$ cat src/rtl/cond_sum_pkg.sv
// cond_sum_pkg: shared types and helpers for the pipelined conditional-sum adder
package cond_sum_pkg;
  localparam int MAX_WIDTH = 64;
  typedef struct packed {
    logic s0;
    logic s1;
    logic c0;
    logic c1;
  } cs_pair_t;
  function automatic logic width_ok(input int w);
    return w >= 4 && w <= MAX_WIDTH && (w & (w - 1)) == 0;
  endfunction
  // sum/carry of one bit position for an assumed carry-in of 0 and of 1
  function automatic cs_pair_t bit_pair(input logic a, input logic b);
    return '{s0: a ^ b, s1: ~(a ^ b), c0: a & b, c1: a | b};
  endfunction
endpackage

$ cat src/rtl/cond_sum_merge.sv
// cond_sum_merge: joins two BLK-wide conditional blocks into one 2*BLK-wide block
module cond_sum_merge #(
  parameter int BLK = 1
) (
  input  logic [BLK-1:0]   lo_s0_i,
  input  logic [BLK-1:0]   lo_s1_i,
  input  logic             lo_c0_i,
  input  logic             lo_c1_i,
  input  logic [BLK-1:0]   hi_s0_i,
  input  logic [BLK-1:0]   hi_s1_i,
  input  logic             hi_c0_i,
  input  logic             hi_c1_i,
  output logic [2*BLK-1:0] s0_o,
  output logic [2*BLK-1:0] s1_o,
  output logic             c0_o,
  output logic             c1_o
);
  assign s0_o = {lo_c0_i ? hi_s1_i : hi_s0_i, lo_s0_i};
  assign s1_o = {lo_c1_i ? hi_s1_i : hi_s0_i, lo_s1_i};
  assign c0_o = lo_c0_i ? hi_c1_i : hi_c0_i;
  assign c1_o = lo_c1_i ? hi_c1_i : hi_c0_i;
endmodule

$ cat src/rtl/cond_sum_adder_pipe.sv
// cond_sum_adder_pipe: pipelined conditional-sum add/sub, one register per merge level,
// valid/ready handshake with a global stall.
module cond_sum_adder_pipe
  import cond_sum_pkg::*;
#(
  parameter int WIDTH = 16
) (
  input  logic             clk,
  input  logic             rst_n,
  input  logic [WIDTH-1:0] A,
  input  logic [WIDTH-1:0] B,
  input  logic             Cin,
  input  logic             Sub,
  input  logic             in_valid,
  output logic             in_ready,
  output logic [WIDTH-1:0] Sum,
  output logic             Cout,
  output logic             Ovf,
  output logic             out_valid,
  input  logic             out_ready
);
  localparam int LEVELS = $clog2(WIDTH);
  localparam int NC = 2 * WIDTH - 1;
  if (!width_ok(WIDTH)) begin : g_bad_width
    $error("cond_sum_adder_pipe: WIDTH must be a power of two in 4..%0d", MAX_WIDTH);
  end
  // block carries of all levels packed back to back; level k holds WIDTH>>k of them
  function automatic int coff(input int k);
    return 2 * WIDTH - 2 * (WIDTH >> k);
  endfunction
  logic [(LEVELS+1)*WIDTH-1:0] s0_q, s1_q, s0_d, s1_d;
  logic [NC-1:0]               c0_q, c1_q, c0_d, c1_d;
  logic [LEVELS:0]             vld_q, vld_d, am_q, am_d, bm_q, bm_d;
  logic [WIDTH-1:0]            bx;
  logic                        cx, stall, unused_final;
  assign bx = Sub ? ~B : B;
  assign cx = Sub | Cin;
  assign stall = vld_q[LEVELS] & ~out_ready;
  assign in_ready = ~stall;
  assign vld_d = {vld_q[LEVELS-1:0], in_valid};
  assign am_d = {am_q[LEVELS-1:0], A[WIDTH-1]};
  assign bm_d = {bm_q[LEVELS-1:0], bx[WIDTH-1]};
  for (genvar i = 0; i < WIDTH; i++) begin : g_bit
    cs_pair_t p;
    assign p = bit_pair(A[i], bx[i]);
    if (i == 0) begin : g_lsb
      assign {s0_d[0], s1_d[0], c0_d[0], c1_d[0]} = cx ? {p.s1, p.s1, p.c1, p.c1} : {p.s0, p.s0, p.c0, p.c0};
    end else begin : g_up
      assign {s0_d[i], s1_d[i], c0_d[i], c1_d[i]} = {p.s0, p.s1, p.c0, p.c1};
    end
  end
  for (genvar k = 1; k <= LEVELS; k++) begin : g_lvl
    localparam int BLK = 1 << (k - 1);
    localparam int CI = coff(k - 1);
    localparam int CO = coff(k);
    for (genvar j = 0; j < (WIDTH >> k); j++) begin : g_blk
      cond_sum_merge #(.BLK(BLK)) u_merge (
        .lo_s0_i(s0_q[(k-1)*WIDTH + 2*j*BLK +: BLK]),
        .lo_s1_i(s1_q[(k-1)*WIDTH + 2*j*BLK +: BLK]),
        .lo_c0_i(c0_q[CI + 2*j]),
        .lo_c1_i(c1_q[CI + 2*j]),
        .hi_s0_i(s0_q[(k-1)*WIDTH + (2*j+1)*BLK +: BLK]),
        .hi_s1_i(s1_q[(k-1)*WIDTH + (2*j+1)*BLK +: BLK]),
        .hi_c0_i(c0_q[CI + 2*j + 1]),
        .hi_c1_i(c1_q[CI + 2*j + 1]),
        .s0_o(s0_d[k*WIDTH + 2*j*BLK +: 2*BLK]),
        .s1_o(s1_d[k*WIDTH + 2*j*BLK +: 2*BLK]),
        .c0_o(c0_d[CO + j]),
        .c1_o(c1_d[CO + j])
      );
    end
  end
  always_ff @(posedge clk or negedge rst_n) begin
    if (!rst_n) begin
      s0_q  <= '0;
      s1_q  <= '0;
      c0_q  <= '0;
      c1_q  <= '0;
      vld_q <= '0;
      am_q  <= '0;
      bm_q  <= '0;
    end else if (!stall) begin
      s0_q  <= s0_d;
      s1_q  <= s1_d;
      c0_q  <= c0_d;
      c1_q  <= c1_d;
      vld_q <= vld_d;
      am_q  <= am_d;
      bm_q  <= bm_d;
    end
  end
  // the final block is fully resolved, so its carry-1 copy carries no information
  assign unused_final = ^{s1_q[(LEVELS+1)*WIDTH-1 -: WIDTH], c1_q[NC-1]};
  assign Sum = s0_q[LEVELS*WIDTH +: WIDTH];
  assign Cout = c0_q[NC-1];
  assign Ovf = (am_q[LEVELS] == bm_q[LEVELS]) && (Sum[WIDTH-1] != am_q[LEVELS]);
  assign out_valid = vld_q[LEVELS];
endmodule

$ cat config.mk
export PLATFORM = ihp-sg13g2
export DESIGN_NAME = cond_sum_adder_pipe
export DESIGN_NICKNAME = d
export VERILOG_FILES = /design/src/rtl/cond_sum_pkg.sv /design/src/rtl/cond_sum_merge.sv /design/src/rtl/cond_sum_adder_pipe.sv
export SDC_FILE = /design/constraint.sdc
export NUM_CORES = 1
export LEC_CHECK = 0
export BUFFER_PORTS_ARGS = -buffer_cell sg13g2_buf_4
export CORE_ASPECT_RATIO = 1.25
export CORE_MARGIN = 25
export CORE_UTILIZATION = 53
export DETAILED_ROUTE_END_ITERATION = 12
export MAX_ROUTING_LAYER = Metal4
export PLACE_DENSITY = 0.76
export SLEW_MARGIN = 15
export SYNTH_ARGS = -nofsm -noshare
export SYNTH_HDL_FRONTEND = slang
export SYNTH_SLANG_ARGS = --single-unit
$ cat constraint.sdc
create_clock -name clk -period 0.82 [get_ports clk]
set_input_delay 0.164 -clock clk [delete_from_list [all_inputs] [get_ports clk]]
set_output_delay 0.164 -clock clk [all_outputs]
set_load 0.02 [all_outputs]
# [Word level (Yosys, flattened, before mapping)]
# Cells that the tools add are included.
# W data, S select, Z words.
[totals] ff_bits=220 latchBits=0 mem_bits_rw=0 romBits=0 input_bits=38 elab_cells=139 mem_count=0
[op_classes] addsub=0 multipliers=0 n_div=0 n_lt_le_gt_ge=0 eq_ne=2 n_shift=0 muxes=60 n_bitwise=69 reduce_logical=1
[op_table] op="$mux W1" n=45
[op_table] op="$mux W4" n=5
[op_table] op="$not A1 Y1" n=18
[op_table] op="$and A1 B1 Y1" n=17
[op_table] op="$or A1 B1 Y1" n=17
[op_table] op="$mux W16" n=1
[op_table] op="$mux W2" n=8
[op_table] op="$not A16 Y16" n=1
[op_table] op="$xor A1 B1 Y1" n=16
[op_table] op="$mux W8" n=1
[op_table] op="$eq A1 B1 Y1" n=1
[op_table] op="$logic_and A1 B1 Y1" n=1
[op_table] op="$ne A1 B1 Y1" n=1

# [Longest topological paths before layout]
# Gate-level depths: netlist of run 1.
[depth] ltp_word=5 mapped_depth=7

# [By module]
# A second synthesis of run 1 with hierarchy kept.
[hier_totals] cells_unflattened=763 hier_area_um2=18227.4
[by_module_without_submodules] mod="cond_sum_adder_pipe" n_inst=1 cells_per_inst=603 area_per_inst_um2=15966.7 seq_area_each_um2=10679.6
[by_module_without_submodules] mod="cond_sum_merge (g_lvl[1].g_blk[0].u_merge ...)" n_inst=8 cells_per_inst=6 area_per_inst_um2=87.1 seq_area_each_um2=0.0
[by_module_without_submodules] mod="cond_sum_merge (g_lvl[2].g_blk[0].u_merge ...)" n_inst=4 cells_per_inst=10 area_per_inst_um2=137.9 seq_area_each_um2=0.0
[by_module_without_submodules] mod="cond_sum_merge (g_lvl[4].g_blk[0].u_merge)" n_inst=1 cells_per_inst=36 area_per_inst_um2=533.4 seq_area_each_um2=0.0
[by_module_without_submodules] mod="cond_sum_merge (g_lvl[3].g_blk[0].u_merge ...)" n_inst=2 cells_per_inst=18 area_per_inst_um2=239.5 seq_area_each_um2=0.0

# [Worst setup path after synthesis of run 1]
# Ideal clock, no wire load.
[synth_path] path_type="reg-to-reg" from="reg vld_q[4]" to="reg bm_q[0]" setup_time_ns=0.119 arrival_time_ns=0.782 setup_slack_ns=-0.081 path_stages_with_launch=7 n_path_buf=3 cell_sequence="dfrbpq_1 -> nor2b_2 -> buf_4 -> inv_4 -> buf_8 -> buf_4 -> mux2_1"
[synth_between] elab_chain_cells=1
[synth_rtl] element="from (decl)" line_no="cond_sum_adder_pipe.sv:33" text="logic [LEVELS:0] vld_q, vld_d, am_q, am_d, bm_q, bm_d;"
[synth_rtl] element="from (signal assigned)" line_no="cond_sum_adder_pipe.sv:87" text="vld_q <= vld_d;"
[synth_rtl] element="$and A1 B1 Y1" line_no="cond_sum_adder_pipe.sv:38" text="assign stall = vld_q[LEVELS] & ~out_ready;"
[synth_rtl] element="to (signal assigned)" line_no="cond_sum_adder_pipe.sv:89" text="bm_q <= bm_d;"
[synth_rtl] element="to (decl)" line_no="cond_sum_adder_pipe.sv:33"
# No other way between the ends.
# A chain may end at the register's enable or synchronous reset.

# [Final worst setup path of run 1]
[layout_path] from="reg vld_q[4]" to="out in_ready"
[layout_between] elab_chain_cells=2
[layout_rtl] element="$and A1 B1 Y1" line_no="cond_sum_adder_pipe.sv:38"
[layout_rtl] element="$not A1 Y1" line_no="cond_sum_adder_pipe.sv:39" text="assign in_ready = ~stall;"
[layout_rtl] element="to (decl)" line_no="cond_sum_adder_pipe.sv:15" text="output logic in_ready,"
# No other way between the ends.

==> results of run 1 <==
[cells in the mapped netlist]
| library cell | instances |
|---|---|
| buf_1 | 11 |
| and2_1 | 14 |
| buf_8 | 2 |
| buf_16 | 2 |
| nor2b_1 | 47 |
| nor3_1 | 15 |
| nand3b_1 | 2 |
| a21oi_1 | 75 |
| xor2_1 | 16 |
| xnor2_1 | 16 |
| nand2_1 | 91 |
| buf_2 | 27 |
| mux2_1 | 94 |
| dfrbpq_1 | 201 |
| inv_4 | 1 |
| buf_4 | 8 |
| o21ai_1 | 108 |
| inv_1 | 30 |
| nor2b_2 | 1 |
| nand3_1 | 16 |
| nand2b_1 | 3 |
[state kept, by name (all words and copies together) (netlist names)]
register,flops
s0_q,80
c1_q,26
s1_q,49
c0_q,31
bm_q,5
vld_q,5
am_q,5
[cells in the final DEF, fill, tap and decap left out, drive strengths merged]
cell      n
nor2b    48
nand3b    2
buf     243
nor3     15
and2     14
a21oi    75
mux2     94
xor2     16
nand2    91
dfrbpq  201
o21ai   108
nand2b    3
nand3    16
inv      32
xnor2    16
[path summary, 6_finish.rpt]
path | from | endpoint | slack, ns | cells after the start
worst max-delay path | vld_q[4]$_DFFE_PN0N_ | in_ready | -0.30 | 6
worst min-delay path | A[5] | c0_q[5]$_DFFE_PN0N_ | 0.04 | 3
worst max register to register | vld_q[4]$_DFFE_PN0N_ | c1_q[18]$_DFFE_PN0N_ | -0.28 | 9
worst min register to register | s0_q[39]$_DFFE_PN0N_ | s0_q[39]$_DFFE_PN0N_ | 0.28 | 2
max in group asynchronous | rst_n | s1_q[1]$_DFFE_PN0N_ | 0.19 | 4
min in group asynchronous | rst_n | s0_q[8]$_DFFE_PN0N_ | 0.19 | 2
[final cells by class]
class	count	area share [%]
clock inverter	1	0.0272
timing repair buffer	209	15.5
multi-input combinational	498	27.0
sequential	201	49.3
clock buffer	34	7.17
inverter	31	0.990
[worst register-to-register path: cells and delay by family (launching register included)]
kind | cells | stage delay [ns]
compound gates | 1 | 0.05
buf+inv | 6 | 0.56
flops | 1 | 0.19
simple gates | 2 | 0.20
[cells by family (layout without fill, tap and decap cells)]
| family | after synthesis | after routing |
|---|---|---|
| simple gates | 189 | 189 |
| mux | 94 | 94 |
| flops | 201 | 201 |
| compound gates | 183 | 183 |
| buf+inv | 81 | 275 |
| xor+xnor | 32 | 32 |
[power breakdown]
part	switching, mW	internal [mW]
Sequential	1.68	18.8
Clock	2.77	5.56
Combinational	3.41	4.82
[repair_timing]
item,in CTS,in global routing
resized for setup,43,4
pin swaps,3,1
setup buffers,12,1
endpoints found under the setup margin,187,208
hold buffers,0,0
[metal layers]
layer   part of all wire [%]  wire, um  GRT usage, %  vias to the layer above
Metal5                     0         0             -                        -
Metal2                    61     15600          19.8                     2650
Metal1                     -         -             -                     3212
Metal3                    37      9470          9.14                       80
Metal4                   2.4       625        0.0711                        0
[metrics by stage]
stage / worst slack (ns) / hold WS, ns / TNS (ns) / instance area [um2]
after floorplan: -0.0134 / 0.260 / -0.750 / 16200
after global routing: -0.349 / 0.0345 / -51.81 / 20000
after detailed placement: -0.370 / 0.275 / -18.74 / 18100
after global placement: -0.107 / 0.271 / -13.14 / 18100
final: -0.303 / 0.0437 / -41.82 / 20000
after CTS: -0.297 / 0.0341 / -36.46 / 20000
==> flow_metrics.env, run 1 <==
export IMPL_ant_nets=0
export IMPL_grt_usage_pct=9.61
export IMPL_crit_buf_inv=5
export IMPL_cts_htree_levels=2
export IMPL_fin_cells=974
export IMPL_dr_pass1_iters=4
export IMPL_fmax_mhz=890
export IMPL_syn_nets=818
export IMPL_dieArea_um2=50100
export IMPL_cts_tree="built"
export IMPL_worstPathMaxFanout=2
export IMPL_area_growth_pct=25.0
export IMPL_synth_seq_cells=201
export IMPL_synth_top_area_share_pct=61.6
export IMPL_slew_headroom_pct=90.6
export IMPL_grt_pass1_vias=6367
export IMPL_min_period_ns=1.12
export IMPL_finalHoldViolations=0
export IMPL_clock_path_buffers=3
export IMPL_placed_cells=927
export IMPL_fin_crit_sh_pct=137
export IMPL_worst_endpoint_required_ns=0.66
export IMPL_die_y_um=244
export IMPL_hp_class="in -> reg"
export IMPL_ys_warn_count=1
export IMPL_path_class="reg -> out"
export IMPL_vias=5942
export IMPL_synth_comb_area_leader="multiplexers"
export IMPL_drive_gt1_share_pct=19.8
export IMPL_start_util_pct=54.7
export IMPL_grt_overflow=0
export IMPL_yosysUniqueCellTypes=21
export IMPL_grt_pass1_wl_mm=42.2
export IMPL_fp_row_count=50
export IMPL_arrival_ns=0.96
export IMPL_postLayoutSetupSlackWorst_ns=-0.303
export IMPL_postSynthCellCount=780
export IMPL_leakage_nw=769
export IMPL_crit_chain="nor2b_2 > buf_8 > inv_16 > buf_16 > buf_16 > buf_16"
export IMPL_synth_top_cell_by_area="dfrbpq_1"
export IMPL_rsz0062_at_grt="yes"
export IMPL_synth_seq_area_share_pct=61.6
export IMPL_synth_area_mux_share_pct=10.7
export IMPL_power_density_nw_per_um2=1850
export IMPL_violations="negative setup slack"
export IMPL_finalClockSkew_ns=0.0132
export IMPL_setup_violations_final=205
export IMPL_drv_fanout=0
export IMPL_cp_common_cell="buf_16"
export IMPL_cts_clk_slew_worst_paths_ns=0.03
export IMPL_cts_num_sinks=201
export IMPL_synth_area_leaders="dfrbpq_1, mux2_1, o21ai_1, a21oi_1, nand2_1"
export IMPL_cts_root_buf="buf_8"
export IMPL_multi_input_area_um2=5390
export IMPL_taps=0
export IMPL_cts_made_buffers=31
export IMPL_core_um2=29200
export IMPL_cap_violations=0
export IMPL_syn_avg_cell_area_um2=20.5
export IMPL_ir_drop_uv=31900
export IMPL_grt_max_degree=9
export IMPL_worstSkewPairLatency_ns=0.29
export IMPL_fp_dieW_um=205
export IMPL_wl_mm=25.7
export IMPL_cp_slowest_stage_delay_ns=0.19
export IMPL_io_pins=58
export IMPL_antenna_found_initial=0
export IMPL_synth_simple_area_share_pct=9.76
export IMPL_start_kind="register"
export IMPL_tightest_slew_ns=0.236
export IMPL_ff_latch_area_um2=9850
export IMPL_synth_compound_area_share_pct=10.4
export IMPL_drtIter0Drc=294
export IMPL_via_per_inst=6.10
export IMPL_status="complete, but fails checks"
export IMPL_drc=0
export IMPL_syn_area_um2=16000
export IMPL_fill_cells=1235
export IMPL_antennaDiodeCount=0
export IMPL_place_congestion=0.608
export IMPL_portBuffers=57
export IMPL_dpl_hpwl_mm=19.0
export IMPL_crit_slowest_cell="dfrbpq_2"
export IMPL_layout_nets=1010
export IMPL_end_kind="output port"
export IMPL_wl_per_cell_um=26.3
export IMPL_p_total_mw=37.0
export IMPL_final_max_slew_viol_count=0
export IMPL_cp_top_family="buffers and inverters"
export IMPL_synth_xor_area_share_pct=2.90
export IMPL_post_route_util_pct=68.4
No activity file was read; power rests on OpenSTA's default activity.
==> inputs of run 2 (changes only) <==
==> constraint.sdc (replaced) <==
create_clock -name clk -period 0.82 [get_ports clk]
set_input_delay 0.041 -clock clk [delete_from_list [all_inputs] [get_ports clk]]
set_output_delay 0.041 -clock clk [all_outputs]
set_load 0.02 [all_outputs]
==> flow_metrics.env, run 2 (synthesis results as in run 1) <==
export IMPL_status="complete, but fails checks"
export IMPL_violations="negative setup slack"
export IMPL_largestRegisters="s0_q: 80 flops, s1_q: 49 flops, c0_q: 31 flops"
export IMPL_fmax_mhz=992
export IMPL_tns_ns=-17.01
export IMPL_core_um2=29200
export IMPL_grt_pass1_wl_mm=45.1
export IMPL_switchingPower_mw=9.35
export IMPL_clockPowerShare_pct=21.0
export IMPL_placed_cells=931
export IMPL_cts_made_buffers=31
export IMPL_worst_r2r_setup_slack_ns=-0.19
export IMPL_via_per_inst=6.71
export IMPL_cap_violations=0
export IMPL_r2r_start="vld_q[4]$_DFFE_PN0N_"
export IMPL_worstRegToRegCells=7
export IMPL_grt_usage_pct=10.5
export IMPL_crit_slowest_cell="dfrbpq_2"
export IMPL_leakage_nw=724
export IMPL_grt_pass1_vias=6586
export IMPL_mostFrequentLayoutCell="dfrbpq_1"
export IMPL_io_pins=58
export IMPL_crit_chain="nor2b_2 > buf_8 > inv_16 > buf_8 > buf_16 > buf_1 > mux2_1"
export IMPL_path_class="reg -> reg"
export IMPL_taps=0
export IMPL_final_max_slew_viol_count=0
export IMPL_rsz0062_at_grt="yes"
export IMPL_hold_worst_slack_ns=0.0539
export IMPL_post_route_util_pct=75.4
export IMPL_postLayoutSetupSlackWorst_ns=-0.188
export IMPL_cts_tree="built"
export IMPL_start_util_pct=54.7
export IMPL_hold_depth=4
export IMPL_wl_per_cell_um=33.0
export IMPL_hold_path_startpoint="A[0]"
export IMPL_min_period_ns=1.01
export IMPL_crit_buf_inv=5
export IMPL_worstPathMaxFanout=8
export IMPL_slew_headroom_pct=90.9
export IMPL_regMostFlops="s0_q"
export IMPL_worst_endpoint_required_ns=0.98
export IMPL_fp_row_count=50
export IMPL_p_total_mw=40.3
export IMPL_cts_clk_slew_worst_paths_ns=0.03
export IMPL_start_kind="register"
export IMPL_die_y_um=244
export IMPL_ff_latch_area_um2=9850
export IMPL_drtIter0Drc=483
export IMPL_dieArea_um2=50100
export IMPL_layout_nets=1039
export IMPL_grt_overflow=0
export IMPL_tightest_slew_ns=0.228
export IMPL_antennaDiodeCount=0
export IMPL_fill_cells=963
export IMPL_finalHoldViolations=0
export IMPL_fin_cells=1003
export IMPL_switching_share_pct=23.2
export IMPL_dr_pass1_iters=4
export IMPL_power_density_nw_per_um2=1830
export IMPL_arrival_ns=1.17
export IMPL_clock_path_buffers=3
export IMPL_hp_class="in -> reg"
export IMPL_cp_slowest_stage_delay_ns=0.18
export IMPL_finalClockSkew_ns=0.0103
export IMPL_vias=6729
export IMPL_cp_common_cell="buf_8"
export IMPL_rr_endpoint="s1_q[10]$_DFFE_PN0N_"
export IMPL_seq_power_share_pct=51.7
export IMPL_worstSkewPairLatency_ns=0.30
export IMPL_fp_dieW_um=205
export IMPL_end_kind="register"
export IMPL_setup_violations_final=200
export IMPL_area_growth_pct=37.8
export IMPL_hold_end="c0_q[0]$_DFFE_PN0N_"
export IMPL_place_congestion=0.610
export IMPL_cts_htree_levels=2
export IMPL_fin_crit_sh_pct=123
export IMPL_multi_input_area_um2=5780
export IMPL_drc=0
export IMPL_layout_common_cells="dfrbpq_1, o21ai_1, mux2_1, buf_16, a21oi_1"
export IMPL_cts_root_buf="buf_8"
export IMPL_cp_top_family="buffers and inverters"
export IMPL_combPwrFrac_pct=27.3
export IMPL_drive_gt1_share_pct=29.5
export IMPL_grt_max_degree=9
export IMPL_p_int_mw=31.0
export IMPL_largest_reg_flops=80
export IMPL_ir_drop_uv=14600
export IMPL_wl_mm=33.1
export IMPL_dpl_hpwl_mm=19.2
export IMPL_ant_nets=0
export IMPL_cts_num_sinks=201
export IMPL_antenna_found_initial=0
export IMPL_portBuffers=57
export IMPL_drv_fanout=0
[run 2: changes by cell type in the layout (fill, tap and decap cells not counted)]
cell and change:
buf_4 -18, nand2_2 +62, a21oi_2 +10, dlygate4sd3_1 +16, buf_16 +39, buf_8 -3
nor3_2 +15, nand2_1 -62, a21oi_1 -10, nor3_1 -15, buf_2 -2, buf_1 -3
[run 2: worst max path at each step]
stage,cells past startpoint,from,slack [ns],end
2_1_floorplan,6,vld_q[4]$_DFFE_PN0N_,-0.01,bm_q[0]$_DFFE_PN0N_
3_3_place_gp,6,vld_q[4]$_DFFE_PN0N_,-0.11,c1_q[4]$_DFFE_PN0N_
3_5_place_dp,7,vld_q[4]$_DFFE_PN0N_,-0.27,s1_q[25]$_DFFE_PN0N_
4_1_cts,5,vld_q[4]$_DFFE_PN0N_,-0.13,in_ready
5_1_grt,7,vld_q[4]$_DFFE_PN0N_,-0.22,s1_q[10]$_DFFE_PN0N_
6_report,7,vld_q[4]$_DFFE_PN0N_,-0.19,s1_q[10]$_DFFE_PN0N_
[run 2: worst register-to-register path, stage delays in order, from the launching register on]
cell and delay [ns]:
dfrbpq_2 0.18, nor2b_2 0.13, buf_8 0.12, inv_16 0.04, buf_8 0.07, buf_16 0.08, buf_1 0.09, mux2_1 0.16
[run 2: timing repair]
item / 4_1_cts / 5_1_grt
gates resized for setup: 140 / 112
endpoints found under the hold margin: 34 / 0
pin swaps: 16 / 13
setup endpoints to repair: 188 / 204
hold buffers: 16 / 0
setup buffers: 9 / 17
[run 2: layer usage]
layer   up-vias  wire [um]  global-route usage, %
Metal1     3263          -                      -
Metal5        -          0                      -
Metal3      264      11600                   9.73
Metal4        0       2170                  0.409
Metal2     3202      19300                   21.6
[run 2: power groups by stage]
stage                     combinational [mW]  clock (mW)  sequential [mW]
after floorplan                         5.29           0             20.0
after global placement                  7.26           0             20.4
after detailed placement                7.57           0             20.6
after CTS                               9.16        8.40             20.6
after global routing                    11.7        8.82             21.2
final                                   11.0        8.47             20.8
[run 2: layout make-up]
| type | count | share of cell area (%) |
|---|---|---|
| Sequential cell | 201 | 44.7 |
| Multi-Input combinational cell | 498 | 26.2 |
| Timing Repair Buffer | 238 | 21.6 |
| Clock buffer | 34 | 6.51 |
| Inverter | 31 | 0.898 |
| Clock inverter | 1 | 0.0247 |
[run 2: through the flow]
step | setup slack, ns | instance area [um2]
CTS | -0.127 | 20900
global route | -0.217 | 22000
detailed placement | -0.271 | 18000
global placement | -0.106 | 17900
floorplan | -0.0134 | 16200
finish | -0.188 | 22000
==> inputs of run 3 (changes only) <==
Settings changed: CAP_MARGIN set to 15, CORE_UTILIZATION 53 to 40, PLACE_DENSITY 0.76 to 0.57.
Clock period 0.82 ns to 0.95 ns, I/O delays scaled along.
==> flow_metrics.env, run 3 (synthesis results as in run 1) <==
export IMPL_wl_metal3_mm=9.83
export IMPL_area_growth_pct=26.3
export IMPL_fmax_mhz=999
export IMPL_taps=0
export IMPL_grt_max_degree=9
export IMPL_clockPowerShare_pct=22.5
export IMPL_worstRegToRegCells=7
export IMPL_grt_overflow=0
export IMPL_place_congestion=0.599
export IMPL_r2r_start="vld_q[4]$_DFFE_PN0N_"
export IMPL_worstPathMaxFanout=7
export IMPL_combPwrFrac_pct=22.3
export IMPL_core_um2=39000
export IMPL_drtIter0Drc=220
export IMPL_mostFrequentLayoutCell="dfrbpq_1"
export IMPL_wl_per_cell_um=25.3
export IMPL_rsz0062_at_grt="yes"
export IMPL_leakage_nw=1360
export IMPL_cts_clk_slew_worst_paths_ns=0.03
export IMPL_start_util_pct=41.0
export IMPL_grt_pass1_vias=6255
export IMPL_hold_end="c0_q[7]$_DFFE_PN0N_"
export IMPL_layout_common_cells="dfrbpq_1, o21ai_1, mux2_1, nand2_1, a21oi_1"
export IMPL_end_kind="register"
export IMPL_cts_num_sinks=201
export IMPL_worst_endpoint_required_ns=1.13
export IMPL_cts_root_buf="buf_8"
export IMPL_power_density_nw_per_um2=1580
export IMPL_fill_cells=2066
export IMPL_ant_nets=0
export IMPL_place_ws_ns=-0.107
export IMPL_die_y_um=274
export IMPL_layout_nets=1015
export IMPL_arrival_ns=1.18
export IMPL_finalInstanceArea_um2=20200
export IMPL_status="complete, but fails checks"
export IMPL_finalHoldViolations=0
export IMPL_violations="negative setup slack"
export IMPL_switchingPower_mw=6.61
export IMPL_path_class="reg -> reg"
export IMPL_grt_pass1_wl_mm=40.0
export IMPL_drive_gt1_share_pct=19.3
export IMPL_cts_tree="built"
export IMPL_hold_depth=4
export IMPL_tns_ns=-1.39
export IMPL_hp_class="in -> reg"
export IMPL_finalClockSkew_ns=0.00494
export IMPL_via_per_inst=5.87
export IMPL_dpl_hpwl_mm=18.7
export IMPL_seq_power_share_pct=55.2
export IMPL_portBuffers=57
export IMPL_slew_headroom_pct=90.8
export IMPL_grt_usage_pct=7.36
export IMPL_dr_wl_metal4_um=77
export IMPL_drv_fanout=0
export IMPL_hold_path_startpoint="B[7]"
export IMPL_metal2_length_mm=14.9
export IMPL_dieArea_um2=62600
export IMPL_worst_r2r_setup_slack_ns=-0.05
export IMPL_worstSkewPairLatency_ns=0.29
export IMPL_fp_dieW_um=229
export IMPL_tightest_slew_ns=0.232
export IMPL_cap_violations=0
export IMPL_postLayoutSetupSlackWorst_ns=-0.0509
export IMPL_drc=0
export IMPL_dpl_instance_area_um2=17800
export IMPL_dr_pass1_iters=4
export IMPL_placed_cells=912
export IMPL_switching_share_pct=20.7
export IMPL_antennaDiodeCount=0
export IMPL_fin_crit_sh_pct=105
export IMPL_largest_reg_flops=80
export IMPL_cts_made_buffers=31
export IMPL_largestRegisters="s0_q: 80 flops, s1_q: 49 flops, c0_q: 31 flops"
export IMPL_cts_htree_levels=2
export IMPL_wl_mm=24.8
export IMPL_setup_violations_final=67
export IMPL_regMostFlops="s0_q"
export IMPL_ir_drop_uv=19400
export IMPL_vias=5746
export IMPL_io_pins=58
export IMPL_p_int_mw=25.3
export IMPL_min_period_ns=1.00
export IMPL_antenna_found_initial=0
export IMPL_fin_cells=979
export IMPL_rr_endpoint="s0_q[18]$_DFFE_PN0N_"
export IMPL_clock_path_buffers=3
export IMPL_start_kind="register"
export IMPL_fp_row_count=58
export IMPL_final_max_slew_viol_count=0
[run 3: timing repair]
action                                  CTS  global route
endpoints found under the setup margin   23           176
endpoints found under the hold margin    42             0
pin swaps                                 1             4
gates resized for setup                  30            51
setup buffers                             9             6
hold buffers                             17             0
[run 3: per-layer routing]
| layer | vias up | track usage (%) | part of all wire, % |
|---|---|---|---|
| Metal5 | - | - | 0 |
| Metal4 | 0 | 0 | 0.31 |
| Metal3 | 26 | 7.76 | 40 |
| Metal2 | 2504 | 14.2 | 60 |
| Metal1 | 3216 | - | - |
[run 3: worst max-delay path by stage]
stage | from | endpoint | slack, ns | cells after the start
finish | vld_q[4]$_DFFE_PN0N_ | s0_q[18]$_DFFE_PN0N_ | -0.05 | 7
global placement | vld_q[4]$_DFFE_PN0N_ | s0_q[72]$_DFFE_PN0N_ | 0.01 | 6
detailed placement | vld_q[4]$_DFFE_PN0N_ | s1_q[61]$_DFFE_PN0N_ | -0.11 | 7
CTS | vld_q[4]$_DFFE_PN0N_ | s1_q[2]$_DFFE_PN0N_ | -0.06 | 7
floorplan | vld_q[4]$_DFFE_PN0N_ | bm_q[0]$_DFFE_PN0N_ | 0.05 | 6
global route | vld_q[4]$_DFFE_PN0N_ | in_ready | -0.11 | 6
[run 3: cell type report]
type                            count  area, um2  area share [%]
Sequential cell                   201       9850            48.8
Timing Repair Buffer              214       3310            16.4
Multi-Input combinational cell    498       5410            26.8
Clock buffer                       34       1430            7.10
Inverter                           31        198           0.979
Clock inverter                      1       5.44          0.0269
[run 3: critical path: stages, from the launching register on]
cell,delay (ns)
dfrbpq_1,0.17
nor2b_2,0.13
buf_8,0.10
inv_16,0.03
buf_16,0.07
buf_2,0.13
buf_2,0.12
mux2_1,0.13
[run 3: metrics by stage]
step                util (%)  hold slack (ns)  power (mW)
floorplan                  -            0.145        21.6
global placement        45.6            0.222        23.9
detailed placement      45.6            0.226        24.2
CTS                     50.6          0.00502        31.7
global route            51.7          0.00935        33.4
finish                  51.7           0.0235        31.9
[run 3: power groups by stage]
stage / sequential [mW] / combinational [mW] / clock [mW]
finish: 17.6 / 7.11 / 7.17
global route: 17.9 / 7.83 / 7.59
CTS: 17.7 / 6.72 / 7.29
detailed placement: 17.7 / 6.41 / 0
global placement: 17.6 / 6.26 / 0
floorplan: 17.3 / 4.30 / 0
